===== src/rtl/add_num_job_sequencer.sv =====
// Streams a block of read requests, adds bytes 1 and 2 of each returned line and writes the
// 8-bit sum to the matching destination line, bounding in-flight work with a credit counter.
module add_num_job_sequencer #(
    parameter int MAX_OUTSTANDING = 8,
    parameter int CL_ADDR_W       = 42,
    parameter int CNT_W           = 16
) (
    input  logic                 clk,
    input  logic                 reset_n,
    input  logic                 start,
    input  logic [CL_ADDR_W-1:0] src_base,
    input  logic [CL_ADDR_W-1:0] dst_base,
    input  logic [CNT_W-1:0]     num_lines,
    input  logic                 c0TxAlmFull,
    input  logic                 c1TxAlmFull,
    output logic                 rd_req_valid,
    output logic [CL_ADDR_W-1:0] rd_req_addr,
    output logic [CNT_W-1:0]     rd_req_mdata,
    input  logic                 rd_rsp_valid,
    input  logic [CNT_W-1:0]     rd_rsp_mdata,
    input  logic [511:0]         rd_rsp_data,
    output logic                 wr_req_valid,
    output logic [CL_ADDR_W-1:0] wr_req_addr,
    output logic [511:0]         wr_req_data,
    input  logic                 wr_rsp_valid,
    output logic                 busy,
    output logic                 done
);

    localparam int PTR_W = $clog2(MAX_OUTSTANDING);
    localparam int OCC_W = PTR_W + 1;

    typedef enum logic [1:0] {
        ST_IDLE,
        ST_RUN,
        ST_DONE
    } state_t;

    state_t state, state_next;

    logic [CL_ADDR_W-1:0] src_base_q, dst_base_q;
    logic [CNT_W-1:0]     num_q, rd_issued, wr_acks, acks_next;
    logic [OCC_W-1:0]     inflight, fifo_count;
    logic [PTR_W-1:0]     rd_ptr, wr_ptr;
    logic [7:0]           wr_sum_q;

    logic [CL_ADDR_W-1:0] fifo_addr [MAX_OUTSTANDING];
    logic [7:0]           fifo_sum  [MAX_OUTSTANDING];

    logic                 in_run, rsp_push, ack, fifo_empty, fifo_full;
    logic                 rd_issue, wr_pop, accept_start;
    logic [CL_ADDR_W-1:0] push_addr, head_addr;
    logic [7:0]           push_sum, head_sum;

    assign in_run     = (state == ST_RUN);
    assign rsp_push   = in_run && rd_rsp_valid;
    assign ack        = in_run && wr_rsp_valid;
    assign acks_next  = wr_acks + CNT_W'(ack);
    assign fifo_empty = (fifo_count == '0);
    assign fifo_full  = (fifo_count == OCC_W'(MAX_OUTSTANDING));

    assign push_addr  = dst_base_q + CL_ADDR_W'(rd_rsp_mdata);
    assign push_sum   = rd_rsp_data[15:8] + rd_rsp_data[23:16];

    // An empty FIFO forwards the arriving response so a write can go out the very next cycle.
    assign head_addr  = fifo_empty ? push_addr : fifo_addr[rd_ptr];
    assign head_sum   = fifo_empty ? push_sum  : fifo_sum[rd_ptr];

    assign wr_pop     = in_run && (!fifo_empty || rsp_push) && !c1TxAlmFull;
    assign rd_issue   = in_run && (rd_issued < num_q) && !c0TxAlmFull
                        && (inflight < OCC_W'(MAX_OUTSTANDING));

    assign busy        = (state != ST_IDLE);
    assign done        = (state == ST_DONE);
    assign wr_req_data = {504'b0, wr_sum_q};

    always_comb begin
        state_next   = state;
        accept_start = 1'b0;
        case (state)
            ST_IDLE: begin
                if (start) begin
                    accept_start = 1'b1;
                    state_next   = (num_lines == '0) ? ST_DONE : ST_RUN;
                end
            end
            ST_RUN: begin
                if (acks_next == num_q) begin
                    state_next = ST_DONE;
                end
            end
            ST_DONE: state_next = ST_IDLE;
            default: state_next = ST_IDLE;
        endcase
    end

    // Credits cover reads awaiting a response plus buffered writes; a response just moves a credit
    // from the first group to the second, so only issue and pop change the total.
    always_ff @(posedge clk) begin
        if (!reset_n) begin
            state        <= ST_IDLE;
            src_base_q   <= '0;
            dst_base_q   <= '0;
            num_q        <= '0;
            rd_issued    <= '0;
            wr_acks      <= '0;
            inflight     <= '0;
            fifo_count   <= '0;
            rd_ptr       <= '0;
            wr_ptr       <= '0;
            rd_req_valid <= 1'b0;
            rd_req_addr  <= '0;
            rd_req_mdata <= '0;
            wr_req_valid <= 1'b0;
            wr_req_addr  <= '0;
            wr_sum_q     <= '0;
        end else begin
            state        <= state_next;
            rd_req_valid <= rd_issue;
            wr_req_valid <= wr_pop;
            if (rd_issue) begin
                rd_req_addr  <= src_base_q + CL_ADDR_W'(rd_issued);
                rd_req_mdata <= rd_issued;
                rd_issued    <= rd_issued + CNT_W'(1);
            end
            if (wr_pop) begin
                wr_req_addr <= head_addr;
                wr_sum_q    <= head_sum;
                rd_ptr      <= rd_ptr + PTR_W'(1);
            end
            if (rsp_push) begin
                wr_ptr <= wr_ptr + PTR_W'(1);
            end
            if (ack) begin
                wr_acks <= acks_next;
            end
            inflight   <= inflight + OCC_W'(rd_issue) - OCC_W'(wr_pop);
            fifo_count <= fifo_count + OCC_W'(rsp_push) - OCC_W'(wr_pop);
            if (accept_start) begin
                src_base_q <= src_base;
                dst_base_q <= dst_base;
                num_q      <= num_lines;
                rd_issued  <= '0;
                wr_acks    <= '0;
                inflight   <= '0;
                fifo_count <= '0;
                rd_ptr     <= '0;
                wr_ptr     <= '0;
            end
        end
    end

    always_ff @(posedge clk) begin
        if (rsp_push) begin
            fifo_addr[wr_ptr] <= push_addr;
            fifo_sum[wr_ptr]  <= push_sum;
        end
    end

    a_no_fifo_overflow : assert property (@(posedge clk) disable iff (!reset_n)
        !(rsp_push && fifo_full && !wr_pop));

endmodule

===== config.mk =====
export PLATFORM = ihp-sg13g2
export DESIGN_NAME = add_num_job_sequencer
export DESIGN_NICKNAME = d
export VERILOG_FILES = /design/src/rtl/add_num_job_sequencer.sv
export SDC_FILE = /design/constraint.sdc
export NUM_CORES = 1
export LEC_CHECK = 0
export ABC_AREA = 1
export BUFFER_PORTS_ARGS = -buffer_cell sg13g2_buf_2
export CORE_AREA = 24 24 401 404
export CTS_CLUSTER_SIZE = 6
export DETAILED_ROUTE_END_ITERATION = 10
export DIE_AREA = 0 0 425 428
export GPL_TIMING_DRIVEN = 0
export PLACE_DENSITY = 0.72
export REMOVE_ABC_BUFFERS = 1
export SLEW_MARGIN = 20
export SYNTH_ARGS = -nofsm -noshare
export SYNTH_HDL_FRONTEND = slang
export SYNTH_SLANG_ARGS = --single-unit

===== constraint.sdc =====
create_clock -name clk -period 4.4 [get_ports clk]
set_input_delay 0.44 -clock clk [delete_from_list [all_inputs] [get_ports clk]]
set_output_delay 0.44 -clock clk [all_outputs]
set_load 0.01 [all_outputs]

===== ihp-sg13g2_excerpts/config.mk =====
# Excerpt of ihp-sg13g2/config.mk
# The design's config.mk overrides what is set with ?=.
export DONT_USE_CELLS += \
sg13g2_lgcp_1 \
sg13g2_sighold \
sg13g2_slgcp_1 \
sg13g2_dfrbp_2
export IO_PLACER_V ?= Metal2
export IO_PLACER_H ?= Metal3
export CORE_MARGIN ?= 17.5
export PLACE_DENSITY ?= 0.65
export MIN_ROUTING_LAYER    ?= Metal2
export MAX_ROUTING_LAYER    ?= Metal5

===== ihp-sg13g2_excerpts/tech.lef =====
# Excerpt of ihp-sg13g2/lef/sg13g2_tech.lef
LAYER Metal1
  TYPE ROUTING ;
  DIRECTION HORIZONTAL ;
  PITCH 0.42 ;
  WIDTH 0.16 ;
END Metal1
LAYER Metal2
  TYPE ROUTING ;
  DIRECTION VERTICAL ;
  PITCH 0.48 ;
  WIDTH 0.20 ;
END Metal2
LAYER Metal3
  TYPE ROUTING ;
  DIRECTION HORIZONTAL ;
  PITCH 0.42 ;
  WIDTH 0.20 ;
END Metal3
LAYER Metal4
  TYPE ROUTING ;
  DIRECTION VERTICAL ;
  PITCH 0.48 ;
  WIDTH 0.20 ;
END Metal4
LAYER Metal5
  TYPE ROUTING ;
  DIRECTION HORIZONTAL ;
  PITCH 0.42 ;
  WIDTH 0.20 ;
END Metal5
# Excerpt of ihp-sg13g2/lef/sg13g2_stdcell.lef
SITE CoreSite
  CLASS CORE ;
  SIZE 0.48 BY 3.78 ;
END CoreSite

===== ihp-sg13g2_excerpts/setRC.tcl =====
# Excerpt of ihp-sg13g2/setRC.tcl
# Resistance in kohm and capacitance in pF, per um of wire. Final timing uses extracted values instead.
set_layer_rc -layer Metal2 -resistance 2.53519E-03 -capacitance 1.69121E-04
set_layer_rc -layer Metal3 -resistance 1.54329E-03 -capacitance 1.82832E-04
set_layer_rc -layer Metal4 -resistance 6.31424E-04 -capacitance 1.66454E-04
set_layer_rc -layer Metal5 -resistance 6.84051E-04 -capacitance 8.57431E-05
set_wire_rc -signal -resistance 2.07259E-03 -capacitance 1.73072E-04
set_wire_rc -clock -resistance 2.48603E-03 -capacitance 1.44812E-04

===== ihp-sg13g2_excerpts/cells.lib =====
/* Parts of the Liberty data used for synthesis and timing (excerpt, values as in the source).
   Cells: for some kinds of gate, the type with the most instances after synthesis of run 1. It also
   covers part of the worst setup path after layout of run 1. Some of that path's arcs have their
   delay table, in full. Further tables are examples, with their first few index points only. Other
   cells, attributes and tables are omitted. */
/* ihp-sg13g2/lib/sg13g2_stdcell_typ_1p20V_25C.lib */
library (sg13g2_stdcell_typ_1p20V_25C) {
  delay_model : table_lookup;
  capacitive_load_unit (1,pf);
  leakage_power_unit : "1pW";
  time_unit : "1ns";
  voltage_unit : "1V";
  input_threshold_pct_fall : 50;
  input_threshold_pct_rise : 50;
  nom_temperature : 25;
  nom_voltage : 1.2;
  output_threshold_pct_fall : 50;
  output_threshold_pct_rise : 50;
  slew_lower_threshold_pct_fall : 20;
  slew_lower_threshold_pct_rise : 20;
  slew_upper_threshold_pct_fall : 80;
  slew_upper_threshold_pct_rise : 80;
  operating_conditions (sg13g2_stdcell_typ_1p20V_25C) {
    process : 1;
    temperature : 25;
    voltage : 1.2;
  }
  lu_table_template (TIMING_DELAY_7x7ds1) {
    variable_1 : input_net_transition;
    variable_2 : total_output_net_capacitance;
  }
  power_lut_template (passive_POWER_7x1ds1) {
    variable_1 : input_transition_time;
  }
  cell (sg13g2_a21oi_1) {
    area : 9.072;
    cell_leakage_power : 114.477;
    pin (Y) {
      direction : "output";
      function : "!((A1*A2)+B1)";
    }
    pin (A1) {
      direction : "input";
      capacitance : 0.00301392;
      rise_capacitance : 0.00298592;
      fall_capacitance : 0.00304192;
    }
    pin (A2) {
      direction : "input";
      capacitance : 0.00304949;
      rise_capacitance : 0.00309582;
      fall_capacitance : 0.00300316;
    }
    pin (B1) {
      direction : "input";
      capacitance : 0.00287829;
      rise_capacitance : 0.0029488;
      fall_capacitance : 0.00280779;
    }
  }
  cell (sg13g2_buf_1) {
    area : 7.2576;
    cell_leakage_power : 110.317;
    pin (X) {
      direction : "output";
      function : "A";
      timing () {
        related_pin : "A";
        timing_sense : positive_unate;
        timing_type : combinational;
        cell_fall (TIMING_DELAY_7x7ds1) {
          index_1 ("0.0186, 0.0966, 0.174, 0.3294, 0.6408, 1.263, 2.5074");
          index_2 ("0.001, 0.0234, 0.039, 0.0648, 0.108, 0.18, 0.3");
          values ( \
            "0.0526983, 0.107891, 0.142774, 0.200168, 0.296146, 0.455843, 0.722237", \
            "0.0854813, 0.142136, 0.177085, 0.234525, 0.330515, 0.491617, 0.756459", \
            "0.105421, 0.163464, 0.198522, 0.256115, 0.352066, 0.511884, 0.778005", \
            "0.132725, 0.194589, 0.229552, 0.287209, 0.383192, 0.54323, 0.809102", \
            "0.16867, 0.237272, 0.27227, 0.32979, 0.425438, 0.585066, 0.851331", \
            "0.212305, 0.292907, 0.329177, 0.387075, 0.482603, 0.641712, 0.908017", \
            "0.262584, 0.362418, 0.402889, 0.463657, 0.559591, 0.719389, 0.985341" \
          );
        }
      }
    }
    pin (A) {
      direction : "input";
      capacitance : 0.00226339;
      rise_capacitance : 0.00229273;
      fall_capacitance : 0.00223405;
    }
  }
  cell (sg13g2_dfrbpq_1) {
    area : 48.9888;
    cell_leakage_power : 510.516;
    pin (Q) {
      direction : "output";
      function : "IQ";
    }
    pin (CLK) {
      direction : "input";
      capacitance : 0.00276968;
      rise_capacitance : 0.00296935;
      fall_capacitance : 0.00253673;
      internal_power () {
        rise_power (passive_POWER_7x1ds1) {
          index_1 ("0.0186, 0.0966");
          values ( \
            "0.0110468, 0.0106605" \
          );
        }
      }
    }
    pin (D) {
      direction : "input";
      capacitance : 0.00141962;
      rise_capacitance : 0.00140953;
      fall_capacitance : 0.00142972;
    }
    pin (RESET_B) {
      direction : "input";
      capacitance : 0.00508666;
      rise_capacitance : 0.00509659;
      fall_capacitance : 0.00507838;
    }
    ff (IQ,IQN) {
      clear : "RESET_B'";
      clocked_on : "CLK";
      next_state : "D";
    }
  }
  cell (sg13g2_inv_1) {
    area : 5.4432;
    pin (Y) {
      direction : "output";
      function : "!(A)";
      timing () {
        related_pin : "A";
        timing_sense : negative_unate;
        timing_type : combinational;
        cell_fall (TIMING_DELAY_7x7ds1) {
          index_1 ("0.0186, 0.0966, 0.174, 0.3294, 0.6408, 1.263, 2.5074");
          index_2 ("0.001, 0.0234, 0.039, 0.0648, 0.108, 0.18, 0.3");
          values ( \
            "0.0198838, 0.0721482, 0.106608, 0.163526, 0.258838, 0.417664, 0.68239", \
            "0.0396842, 0.11785, 0.155482, 0.21366, 0.309006, 0.467732, 0.732414", \
            "0.0504068, 0.151895, 0.196172, 0.259858, 0.357974, 0.517016, 0.781368", \
            "0.0639681, 0.20284, 0.259958, 0.33725, 0.447722, 0.613551, 0.87889", \
            "0.0825663, 0.278092, 0.355484, 0.457674, 0.59548, 0.788178, 1.07181", \
            "0.10692, 0.382434, 0.493138, 0.633677, 0.820791, 1.06594, 1.40599", \
            "0.138582, 0.518518, 0.678865, 0.883179, 1.1421, 1.4823, 1.92415" \
          );
        }
      }
    }
    pin (A) {
      direction : "input";
      capacitance : 0.00286745;
      rise_capacitance : 0.0029192;
      fall_capacitance : 0.00281571;
    }
  }
  cell (sg13g2_o21ai_1) {
    area : 9.072;
    cell_leakage_power : 126.64;
    pin (Y) {
      direction : "output";
      function : "!((A1+A2)*B1)";
    }
    pin (A1) {
      direction : "input";
      capacitance : 0.00337155;
      rise_capacitance : 0.00346418;
      fall_capacitance : 0.00327892;
    }
    pin (A2) {
      direction : "input";
      capacitance : 0.0033406;
      rise_capacitance : 0.00352754;
      fall_capacitance : 0.00315366;
    }
    pin (B1) {
      direction : "input";
      capacitance : 0.00320963;
      rise_capacitance : 0.00329962;
      fall_capacitance : 0.00311964;
    }
  }
}

# After elaboration in Yosys (flattened, before gate mapping)
# Memory sizes are Yosys's and may differ from the RTL's. A register that Yosys moved wholly into a read port is not among the register bits.
# Cells that the tools add are included.
# word_totals
regBits	258
ram_bits	400
output_inout_bits	616
memories	2
# memory_table
name	depth	width	rd	rd_ports_with_merged_regs	wr	line	rtl
fifo_addr	8	42	1	1	1	47	logic [CL_ADDR_W-1:0] fifo_addr [MAX_OUTSTANDING];
fifo_sum	8	8	1	1	1	48	logic [7:0] fifo_sum [MAX_OUTSTANDING];
# op_classes
add_sub_neg	11
order_cmp	2
n_eq_ne	5
mux	14
n_bitwise	1
reduce_logical	17
# op_table
cell	n
42-bit by 16-bit adder with 42-bit output	2
42-bit two-way mux	1
16-bit by 1-bit adder with 16-bit output	1
16-bit by 1-bit adder with 16-bit output (second input constant)	1
16-bit == test	1
16-bit zero test	1
16-bit less-than comparator	1
3-bit two-way mux	4
4-bit by 1-bit adder with 4-bit output	2
8-bit adder	1
8-bit two-way mux	1
4-bit by 1-bit subtractor with 4-bit output	2
1-bit logical AND	7
3-bit by 1-bit adder with 3-bit output (second input constant)	2
2-bit two-way mux	3
4-bit zero test	1
4-bit less-than comparator (second input constant)	1
1-bit two-way mux	4
2-bit one-hot mux with 2 select lines	1
1-bit zero test	3
2-bit by 1-bit == test with 1-bit output (second input constant)	1
2-bit == test (second input constant)	1
2-bit zero test	1
2-bit by 1-bit inequality test with 1-bit output (second input constant)	1
6 further kinds	6

# Longest topological paths before layout
# Gate-level depths: netlist of run 1.
# depth
depth_word	7
ltp_mapped	30

# Worst setup path before layout of run 1
# OpenSTA, ideal clock, no wires.
# synth_timing
path_type	input-to-reg
start	input port rd_rsp_mdata[0]
end	register wr_req_addr[38]
arrival_time_ns	2.418
slack_ns	1.860
path_stages	29
cell_sequence	nand2_2 -> o21ai_1 -> nand2_2 -> nand2_2 -> nand2_2 -> nand2_2 -> nand2_2 -> nand2_2 -> nand3_1 -> buf_4 -> nand2_2 -> nand3_1 -> nand2_2 -> nand3_1 -> nand2_2 -> nand2_2 -> nand2_2 -> nand2_2 -> nand2_2 -> nand2_2 -> nor2_2 -> nand2_2 -> nor2_2 -> nand2_2 -> nor3_2 -> xnor2_1 -> buf_8 -> nand2_2 -> a21oi_2
# synth_via
elab_chain_cells	2
# synth_rtl
element	line	rtl
start, declared	20	input logic [CNT_W-1:0] rd_rsp_mdata,
42-bit by 16-bit adder with 42-bit output	62	assign push_addr = dst_base_q + CL_ADDR_W'(rd_rsp_mdata);
42-bit two-way mux	66	assign head_addr = fifo_empty ? push_addr : fifo_addr[rd_ptr];
end signal, assigned	127	wr_req_addr <= head_addr;
end, declared	23	output logic [CL_ADDR_W-1:0] wr_req_addr,
# Every way passes these cells.
# A chain may end at the register's enable or synchronous reset.

# Final worst setup path of run 1
# layout_timing
start	register fifo_count[1]
end	register wr_req_addr[1]
# layout_via
elab_chain_cells	5
elab_cells_between_ends	6
# layout_rtl
element	line	rtl
start, declared	43	logic [OCC_W-1:0] inflight, fifo_count;
start signal, assigned	138	fifo_count <= fifo_count + OCC_W'(rsp_push) - OCC_W'(wr_pop);
4-bit zero test (*)	59	assign fifo_empty = (fifo_count == '0);
1-bit zero test	69	assign wr_pop = in_run && (!fifo_empty || rsp_push) && !c1TxAlmFull;
1-bit logical OR	69	
1-bit logical AND (2 in a row)	69	
# Mark *: on every way between the ends. The rest lies on a longest branch, timed or not.

# Use of the excerpt's cells after synthesis of run 1
# synth_cells_by_type
cell_type	n	total_area_um2
buf_1	809	5871.4
a21oi_1	671	6087.3
dfrbpq_1	661	32381.6
o21ai_1	492	4463.4
inv_1	350	1905.1
types not in the excerpt (29)	1348	12900.7
total	4331	63609.6

# Cell delays on the worst setup path of the routed design of run 1
# Extracted parasitics: loads include the wires, and delays are computed at the effective capacitance, not at the whole load.
# layout_launch
path_type	reg-to-reg
launch_clk_at_ns	0.3444
# layout_path_arcs
cell_type	pins	edges	wire_delay_in_ns	in_slew_ns	load_pF	cell_delay_ns	t_out_ns
dfrbpq_1	CLK->Q	rise->fall	0.0000	0.0224	0.0237	0.2115	0.5560
nor4_1	A->Y	fall->rise	0.0002	0.0786	0.0282	0.4583	1.0144
buf_1	A->X	rise->rise	0.0006	0.5086	0.0533	0.3106	1.3256
buf_1	A->X	rise->rise	0.0000	0.2230	0.0601	0.2816	1.6072
inv_1	A->Y	rise->fall	0.0003	0.2492	0.0034	0.0699	1.6774
buf_1	A->X	fall->fall	0.0000	0.0520	0.0521	0.1860	1.8634
buf_1	A->X	fall->fall	0.0008	0.1655	0.1008	0.3320	2.1962
o21ai_1	A2->Y	fall->rise	0.0014	0.3137	0.0030	0.1542	2.3517
buf_1	A->X	rise->rise	0.0000	0.1125	0.0557	0.2429	2.5946
buf_1	A->X	rise->rise	0.0013	0.2311	0.0506	0.2571	2.8531
buf_1	A->X	rise->rise	0.0010	0.2112	0.0497	0.2512	3.1053
inv_1	A->Y	rise->fall	0.0013	0.2075	0.0614	0.2654	3.3719
buf_1	A->X	fall->fall	0.0003	0.2203	0.0838	0.3057	3.6779
buf_1	A->X	fall->fall	0.0022	0.2626	0.0661	0.2742	3.9543
o21ai_1	A2->Y	fall->rise	0.0048	0.2095	0.0032	0.1334	4.0925
a21oi_1	B1->Y	rise->fall	0.0000	0.0977	0.0047	0.0570	4.1495
# layout_path_end
arrival_time_ns	4.1496
required_time_ns	4.6144
slack_ns	0.4649

==> impl_metrics.toml, run 1 <==
[power]
p_sw_share_pct = 19.3
p_clk_share_pct = 36.6
p_per_area_nw_per_um2 = 222
p_seq_share_pct = 53.7
ir_drop_mv = 6.06
p_sw_mw = 3.30
combPwrFrac_pct = 9.7
p_leak_nw = 4430
internal_power_mw = 13.7

[floorplan]
tap_cells = 0
io_pins = 1251
die_w_um = 425
die_h_um = 428
row_count = 99
die-area_um2 = 182000
start_util_pct = 45.1
core_area_um2 = 141000

[synth]
yosysWarnings = 1
postSynthCellCount = 4331
synth.cell_area_um2 = 63600
ys_seq_elements = 661
yosys-top-cells-count = "809 x buf_1, 671 x a21oi_1, 661 x dfrbpq_1"
synthFlopType = "dfrbpq_1"
syn_area_per_cell_um2 = 14.7
synth.area.top_cells = "dfrbpq_1 51%, a21oi_1 9.6%, buf_1 9.2%"
yosysTopAreaCell = "dfrbpq_1"
synthMostInstantiatedCell = "buf_1"
synth-seq-area-share_pct = 50.9
synthDistinctLibCells = 34
synth_top_area_share_pct = 50.9

[min_path]
hold_class = "input pin to register"

[place]
portBuffers = 250
gp_congestion = 0.652
dpl.hpwl_um = 131000
place_ws_ns = 0.346

[routing]
drt_iter0_drc = 1639
vias_per_cell = 5.42
routedWlPerCell_um = 30.0
antenna_left = 0
vias = 29528
drt-pass1-iter-count = 7
wl_um = 163000
drc = 0

[critical_path]
critPathLaunchType = "register"
endpoint_kind = "register"
path_max_fanout = 8
critical_path_class = "register to register"
critPathArrivalTime_ns = 4.15
rrSetupSlack_ns = 0.46
required_ns = 4.61

[cells_and_area]
antenna_cells = 0
area_delta_synth_final_pct = 20.6
drive_above_1_share_pct = 8.08
fin_nets = 6082

[grt]
top_usage_layer = "Metal2"
use_metal2_pct = 24.9
grt_pass1_vias = 29849
grt_use_metal3_pct = 19.9
grt_max_degree = 17
metal4_usage_pct = 0.500
antenna_found_initial = 2
grt.overflow.total = 0
grt_pass1_wl_um = 234000
grtUsageTotal_pct = 11.2

[sta]
finalSetupTns_ns = 0
timing.fmax_ghz = 0.254
slew_headroom_pct = 79.7
fin_crit_ns = 3.94
grt_setup_unrepaired = "no"
drv_fanout = 1
setup_slack_ns = 0.465
report.final.hold_viol_count = 0
tightest_slew_ns = 0.509
drv_slew = 0
finalCritPeriodShare_pct = 89.4
clock_skew_ns = 0.0162
finalSetupViolations = 0

[run_status]
status = "finished with violations"
violations = "fanout limit"

[clocking]
clock_sinks = 661
cts-root-buf = "buf_16"
cts_tree = "done"
cts_max_level = 4
cts_setup_buffers = 0
cts_resized = 0
clkSlewWorstSetupHoldPaths_ns = 0.02
holdBufCountCts = 0
cts.path.max_buffers = 3
clock_latency_ns = 0.35
cts_buffers = 128

[run]
maxCapViolations = 0
## cells in the final DEF, fill, tap and decap left out, types with 19 or more instances in the layout
cell type and count:
nand2b_1 51, mux2_1 89, a22oi_1 39, nand2_1 340, xor2_1 30, inv_1 351, nor3_1 38, buf_1 410
tiehi 661, nand2_2 33, buf_2 250, xnor2_1 85, a21o_1 19, nand3_1 80, a21oi_1 671, o21ai_1 492
dfrbpq_1 661, buf_16 129, tielo 504, nor2_1 438
## worst max-delay path, stage by stage (launching register included)
cell and delay [ns]:
dfrbpq_1 0.21, nor4_1 0.46, buf_1 0.31, buf_1 0.28, inv_1 0.07, buf_1 0.19, buf_1 0.33, o21ai_1 0.15
buf_1 0.24, buf_1 0.26, buf_1 0.25, inv_1 0.27, buf_1 0.31, buf_1 0.27, o21ai_1 0.13, a21oi_1 0.06
## power groups by stage
| stage | registers, mW | logic, mW | clock network (mW) |
|---|---|---|---|
| 4_1_cts | 9.14 | 1.59 | 6.26 |
| 3_3_place_gp | 9.18 | 1.53 | 0 |
| 2_1_floorplan | 9.15 | 1.06 | 0 |
| 6_report | 9.14 | 1.65 | 6.24 |
| 5_1_grt | 9.18 | 1.85 | 6.49 |
| 3_5_place_dp | 9.19 | 1.58 | 0 |
## sequential cells by signal, summed over array words and instances (netlist names), named ones only
| name | count |
|---|---|
| fifo_addr | 336 |
| dst_base_q | 42 |
| wr_sum_q | 8 |
| inflight | 4 |
| rd_ptr | 3 |
| wr_req_addr | 42 |
| rd_req_valid | 1 |
| rd_issued | 16 |
| src_base_q | 42 |
| rd_req_addr | 42 |
| wr_acks | 16 |
| fifo_count | 4 |
| fifo_sum | 64 |
| wr_req_valid | 1 |
| rd_req_mdata | 16 |
| state | 2 |
| num_q | 16 |
| wr_ptr | 3 |
## cell type report
class	count	area (um^2)
fillers	7735	64300
clock inverters	2	16.3
inverters	353	1930
flip-flops and latches	661	32400
multi-input cells	2478	22900
clock buffers	129	5850
repair buffers	660	5240
tie cells	1165	8460
## cells by family after synthesis
| family | share of synthesized area [%] |
|---|---|
| simple gates | 12.9 |
| xor+xnor | 2.62 |
| flops | 50.9 |
| mux | 2.54 |
| compound gates | 17.9 |
| other cells | 0.0228 |
| buf+inv | 13.1 |
## path summary, 6_finish.rpt
kind | startpoint | end | cells past startpoint
setup / recovery | fifo_count[1] | wr_req_addr[1] | 15
hold reg to reg | rd_req_mdata[6] | rd_req_mdata[6] | 2
setup reg to reg | fifo_count[1] | wr_req_addr[1] | 15
hold / removal | src_base[2] | src_base_q[2] | 3
## layer usage
| layer | up-vias | wire length (um) | part of all wire, % |
|---|---|---|---|
| Metal1 | 15213 | - | - |
| Metal2 | 13468 | 77200 | 47 |
| Metal3 | 833 | 79800 | 49 |
| Metal4 | 14 | 6280 | 3.8 |
| Metal5 | - | 117 | 0.072 |
## metrics by stage
stage	area, um^2	hold slack, ns	instances	util [%]	total power [mW]
after floorplan	65600	0.268	4657	-	10.2
after global placement	67900	0.280	4907	48.1	10.7
after detailed placement	70900	0.284	5317	50.3	10.8
after CTS	76700	0.190	5448	54.4	17.0
after global routing	76700	0.193	5448	54.4	17.5
final	76700	0.251	5448	54.4	17.0
(Power assumes the default switching activity.)
==> run 2: changes to the inputs <==
--- a/config.mk
+++ b/config.mk
@@ -5,14 +5,13 @@
 export SDC_FILE = /design/constraint.sdc
 export NUM_CORES = 1
 export LEC_CHECK = 0
-export ABC_AREA = 1
 export BUFFER_PORTS_ARGS = -buffer_cell sg13g2_buf_2
-export CORE_AREA = 24 24 401 404
+export CORE_AREA = 24 24 406 409
 export CTS_CLUSTER_SIZE = 6
 export DETAILED_ROUTE_END_ITERATION = 10
-export DIE_AREA = 0 0 425 428
+export DIE_AREA = 0 0 430 433
 export GPL_TIMING_DRIVEN = 0
-export PLACE_DENSITY = 0.72
+export PLACE_DENSITY = 0.71
 export REMOVE_ABC_BUFFERS = 1
 export SLEW_MARGIN = 20
 export SYNTH_ARGS = -nofsm -noshare
==> run 2 against run 1 <==
The flow still finishes with violations (fanout limit). Setup slack better by 0.68 ns. Synthesized area up 2.3%. Design area up 0.95%. Sequential power down 4.6%. Maximum frequency up 21%. Hold slack better by 0.029 ns. Global-route usage down 0.68 points. Flip-flop and latch count unchanged. Largest cell class unchanged.
==> impl_metrics.toml, run 2 <==
[floorplan]
die_h_um = 433
tap_cells = 0
row_count = 101
die_w_um = 430
io_pins = 1251
core_area_um2 = 146000
die-area_um2 = 186000
start_util_pct = 44.7

[sta]
drv_slew = 0
tightest_slew_ns = 0.516
finalSetupViolations = 0
setup_slack_ns = 1.15
grt_setup_unrepaired = "no"
finalCritPeriodShare_pct = 73.9
report.final.hold_viol_count = 0
drv_fanout = 1
fin_hold_ws_ns = 0.280
finalSetupTns_ns = 0
slew_headroom_pct = 79.4
clock_skew_ns = 0.0124
fin_crit_ns = 3.25
timing.fmax_ghz = 0.308

[routing]
vias = 27445
wl_metal4_um = 4990
drt_iter0_drc = 1569
drc = 0
metal2Wirelength_um = 77400
antenna_left = 0
vias_per_cell = 5.54
top_layer = "Metal5"
routedWlPerCell_um = 31.7
wl_metal3_um = 74400
wl_um = 157000
drt-pass1-iter-count = 5

[synth]
synthDistinctLibCells = 37
synthFlopType = "dfrbpq_1"
syn_area_per_cell_um2 = 16.5
yosys-top-cells-count = "815 x buf_1, 661 x dfrbpq_1, 565 x nand2_1"
postSynthCellCount = 3931
synth.area.top_cells = "dfrbpq_1 50%, buf_1 9.1%, o21ai_1 7.4%"
synth_comb_area_leader = "simple AND/OR/NAND/NOR gates"
yosysTopAreaCell = "dfrbpq_1"
synth_simple_gate_area_share_pct = 14.7
synthMostInstantiatedCell = "buf_1"
synthXorXnorAreaFrac_pct = 3.88
synth.cell_area_um2 = 65000
yosysWarnings = 1
synthMuxAreaShare_pct = 10.2
synth_compound_area_share_pct = 10.3
synth_top_area_share_pct = 49.8
ys_seq_elements = 661
synth-seq-area-share_pct = 49.8

[clocking]
clkSlewWorstSetupHoldPaths_ns = 0.02
cts_setup_buffers = 0
clock_sinks = 661
cts_resized = 0
clock_latency_ns = 0.35
cts_max_level = 4
cts-root-buf = "buf_16"
cts_buffers = 128
cts_tree = "done"
cts.path.max_buffers = 3
holdBufCountCts = 0

[cells_and_area]
fill_cells = 7965
area_delta_synth_final_pct = 19.1
antenna_cells = 0
fin_cells = 4953
finish.utilization_pct = 53.2
layout_common_cells = "661 x dfrbpq_1, 661 x tiehi, 565 x nand2_1"
regMostFlops = "fifo_addr"
drive_above_1_share_pct = 7.83
fin_area_um2 = 77500
fin_nets = 5587
reg.largest.list = "fifo_addr x336, fifo_sum x64"
largest_reg_flops = 336

[place]
place_ws_ns = 0.734
portBuffers = 250
gp_congestion = 0.658
place_inst = 4822
placed_area_um2 = 71600
dpl.hpwl_um = 127000

[grt]
grt_pass1_wl_um = 225000
grt.overflow.total = 0
grt_pass1_vias = 28112
grt_max_degree = 17
grtUsageTotal_pct = 10.5
antenna_found_initial = 0

[power]
ir_drop_mv = 9.70
p_per_area_nw_per_um2 = 210
p_total_mw = 16.3
p_leak_nw = 4690

[run]
maxCapViolations = 0

[critical_path]
path_max_fanout = 8
critPathLaunchType = "register"
endpoint_kind = "register"
critPathArrivalTime_ns = 3.46
critical_path_class = "register to register"
required_ns = 4.61

[run_status]
status = "finished with violations"
violations = "fanout limit"

[min_path]
hold_class = "register to register"
run 2: cell types whose count changed in the layout (fill, tap and decap cells not counted), sizes merged, moves of 65 or more:
cell	change
mux4	+100
mux2	+65
inv	-307
and2	+152
a21oi	-535
nand2	+192
nor2	-308
run 2: layout make-up:
class / count / area (um^2) / share of cell area [%]
clock buffer: 129 / 5850 / 7.55
clock inverter: 2 / 16.3 / 0.0211
inverter: 46 / 250 / 0.323
multi-input combinational: 2314 / 25400 / 32.8
sequential: 661 / 32400 / 41.8
tie: 1165 / 8460 / 10.9
timing repair buffer: 636 / 5070 / 6.54
run 2: critical path, stage by stage (launching register included):
cell	delay (ns)
dfrbpq_1	0.19
buf_1	0.18
xor2_1	0.19
nand3_1	0.22
nor3_2	0.18
nor3_1	0.08
o21ai_1	0.42
nand3_1	0.57
buf_1	0.28
a21oi_2	0.18
nand4_1	0.16
xor2_1	0.14
buf_1	0.17
o21ai_1	0.12
run 2: logic make-up (layout without fill, tap and decap cells):
kind of cell | Yosys count | count (layout)
buffers and inverters | 954 | 813
other | 2 | 1165
XOR/XNOR | 174 | 174
flip-flops | 661 | 661
multiplexers | 254 | 254
AO/OA/AOI/OAI | 722 | 722
AND/OR/NAND/NOR | 1164 | 1164
run 2: where the power goes:
group | internal, mW | switching (mW)
logic | 0.522 | 0.777
registers | 8.58 | 0.139
clock network | 4.25 | 1.99
total | 13.3 | 2.91
run 2: routing by layer:
| metal | global-route usage [%] | up-vias |
|---|---|---|
| Metal1 | - | 14134 |
| Metal4 | 0.355 | 22 |
| Metal5 | 0.0475 | - |
| Metal3 | 18.1 | 595 |
| Metal2 | 24.1 | 12694 |
run 2: path summary, 6_finish.rpt:
check                     end  slack (ns)              from  depth (start not counted)
max reg2reg  fifo_addr[3][38]        1.15     dst_base_q[8]                         13
max          fifo_addr[3][38]        1.15     dst_base_q[8]                         13
min reg2reg  fifo_addr[3][18]        0.28  fifo_addr[3][18]                          2
min          fifo_addr[3][18]        0.28  fifo_addr[3][18]                          2
==> run 3: changes to the inputs <==
--- a/config.mk
+++ b/config.mk
@@ -5,13 +5,14 @@
 export SDC_FILE = /design/constraint.sdc
 export NUM_CORES = 1
 export LEC_CHECK = 0
+export ABC_AREA = 1
 export BUFFER_PORTS_ARGS = -buffer_cell sg13g2_buf_2
-export CORE_AREA = 24 24 406 409
+export CORE_AREA = 24 24 404 407
 export CTS_CLUSTER_SIZE = 6
 export DETAILED_ROUTE_END_ITERATION = 10
-export DIE_AREA = 0 0 430 433
+export DIE_AREA = 0 0 428 431
 export GPL_TIMING_DRIVEN = 0
-export PLACE_DENSITY = 0.71
+export PLACE_DENSITY = 0.74
 export REMOVE_ABC_BUFFERS = 1
 export SLEW_MARGIN = 20
 export SYNTH_ARGS = -nofsm -noshare
==> constraint.sdc (replaced) <==
create_clock -name clk -period 2.8 [get_ports clk]
set_input_delay 0.28 -clock clk [delete_from_list [all_inputs] [get_ports clk]]
set_output_delay 0.28 -clock clk [all_outputs]
set_load 0.01 [all_outputs]
==> run 3 against run 2 <==
The flow finishes with violations (fanout limit, setup timing). Sequential power increased by 65%. Sequential share of layout area decreased by 0.52 points. Clock skew increased by 0.0030 ns. Total power increased by 66%. Core utilization increased by 1.5 points. Die area decreased by 0.92%. Highest routed layer unchanged. Via count increased by 12%. Cell count increased by 12%. Design area increased by 1.3%. Critical endpoint is now wr_req_addr[31]. Clock-buffer cell count unchanged. Global-route usage increased by 0.64 points. Hold slack got worse by 0.19 ns.
==> impl_metrics.toml, run 3 (same netlist as run 1, synthesis figures left out) <==
[run_status]
status = "finished with violations"
violations = "fanout limit, setup timing"

[place]
portBuffers = 250
place_ws_ns = -1.93
dpl.hpwl_um = 131000
gp_congestion = 0.651

[clocking]
cts-root-buf = "buf_16"
cts_tree = "done"
clkSlewWorstSetupHoldPaths_ns = 0.02
clock_latency_ns = 0.36
cts_max_level = 4
cts_buffers = 128
cts.path.max_buffers = 3
clock_sinks = 661

[floorplan]
die_h_um = 431
io_pins = 1251
die_w_um = 428
core_area_um2 = 144000
row_count = 100
start_util_pct = 44.3
die-area_um2 = 184000
tap_cells = 0

[critical_path]
cpPeakStageDelay_ns = 0.20
rrSetupSlack_ns = -0.02
endpoint = "wr_req_addr[31]"
endpoint_kind = "register"
cp_common_cell = "nand2_2"
critical_path_class = "register to register"
crit_start = "dst_base_q[0]"
critPathLaunchType = "register"
ff2ff_path_depth = 29
r2r_end = "wr_req_addr[31]"
required_ns = 3.03
rr_startpoint = "dst_base_q[0]"
path_max_fanout = 3
critPathArrivalTime_ns = 3.05
slowest_stage = "dfrbpq_2"

[grt]
top_usage_layer = "Metal2"
use_metal2_pct = 24.6
metal4_usage_pct = 0.498
antenna_found_initial = 3
grt_use_metal3_pct = 20.0
grtUsageTotal_pct = 11.2
grt_max_degree = 17
grt.overflow.total = 0
grt_pass1_vias = 30561
grt_pass1_wl_um = 236000

[sta]
grt_setup_unrepaired = "yes"
finalCritPeriodShare_pct = 101
fin_crit_ns = 2.82
report.final.hold_viol_count = 0
drv_slew = 0
tightest_slew_ns = 0.574
setup_slack_ns = -0.0225
timing.fmax_ghz = 0.354
clock_skew_ns = 0.0153
slew_headroom_pct = 77.1
drv_fanout = 1
finalSetupViolations = 14

[power]
p_total_mw = 27.0
p_leak_nw = 4530
ir_drop_mv = 7.26
p_per_area_nw_per_um2 = 344

[routing]
wl_um = 167000
vias = 30654
drt-pass1-iter-count = 5
drc = 0
antenna_left = 0
routedWlPerCell_um = 30.2
vias_per_cell = 5.53
drt_iter0_drc = 1968

[cells_and_area]
reg.largest.list = "fifo_addr x336, fifo_sum x64"
drive_above_1_share_pct = 11.1
final_common_cell = "tiehi"
antenna_cells = 0
fin_nets = 6177
regMostFlops = "fifo_addr"
area_delta_synth_final_pct = 23.3
largest_reg_flops = 336
fill_cells = 7762
layout_common_cells = "661 x tiehi, 658 x dfrbpq_1, 635 x a21oi_1"

[run]
maxCapViolations = 0

[min_path]
hold_class = "input pin to register"
hold_depth = 3
==> run 3: cell types whose count changed in the layout (fill, tap and decap cells not counted), sizes merged, moves of 39 or more <==
cell   delta
a21oi   +535
nor2    +308
inv     +307
nand2   -192
and2    -152
buf     +118
mux4    -100
mux2     -65
o21ai    -39
==> run 3: through the flow <==
stage	TNS [ns]	util [%]	std cells	hold WS [ns]	area (um^2)
finish	-0.127	54.7	5543	0.0868	78500
global route	-21.09	54.7	5543	0.00202	78500
CTS	0	53.7	5474	0.0203	77000
detailed placement	-131.04	49.4	5323	0.282	70900
global placement	-2283.83	47.3	4907	0.278	67900
floorplan	-536.30	-	4657	0.268	65600
==> run 3: worst min-delay path by stage <==
stage | from | to
4_1_cts | src_base[13] | src_base_q[13]
5_1_grt | src_base[3] | src_base_q[3]
6_report | src_base[5] | src_base_q[5]
3_5_place_dp | rd_req_mdata[6] | rd_req_mdata[6]
2_1_floorplan | fifo_addr[4][2] | fifo_addr[4][2]
3_3_place_gp | fifo_addr[4][2] | fifo_addr[4][2]
==> run 3: worst max-delay path: cells and delay by family (launching register included) <==
kind | cells | cell delay [ns]
XOR/XNOR | 1 | 0.18
AO/OA/AOI/OAI | 2 | 0.20
AND/OR/NAND/NOR | 23 | 1.77
flip-flops | 1 | 0.20
buffers and inverters | 3 | 0.35
==> run 3: where the power goes <==
part | internal (mW) | total [mW] | switching (mW)
Sequential | 14.0 | 14.4 | 0.347
Clock | 6.67 | 9.83 | 3.15
Combinational | 0.992 | 2.76 | 1.77
Total | 21.7 | 27.0 | 5.27
==> run 3: per-layer routing <==
| metal | up-vias | wire length [um] |
|---|---|---|
| Metal5 | - | 337 |
| Metal4 | 32 | 8090 |
| Metal3 | 1138 | 81800 |
| Metal2 | 14092 | 77200 |
| Metal1 | 15392 | - |
==> run 3: timing repair <==
action | CTS | global route
gates resized for setup | 32 | 174
pin swaps | 10 | 51
setup buffers | 21 | 79
hold endpoints to repair | 0 | 1
endpoints found under the setup margin | 191 | 285
cloned | 0 | 0
hold buffers | 0 | 1
==> run 3: cell type report <==
type	count	area [um^2]	share of cell area (%)
flip-flops and latches	661	32400	41.3
multi-input cells	2478	23300	29.7
tie cells	1165	8460	10.8
repair buffers	755	6500	8.29
clock buffers	129	5850	7.46
inverters	353	1960	2.49
clock inverters	2	16.3	0.0208
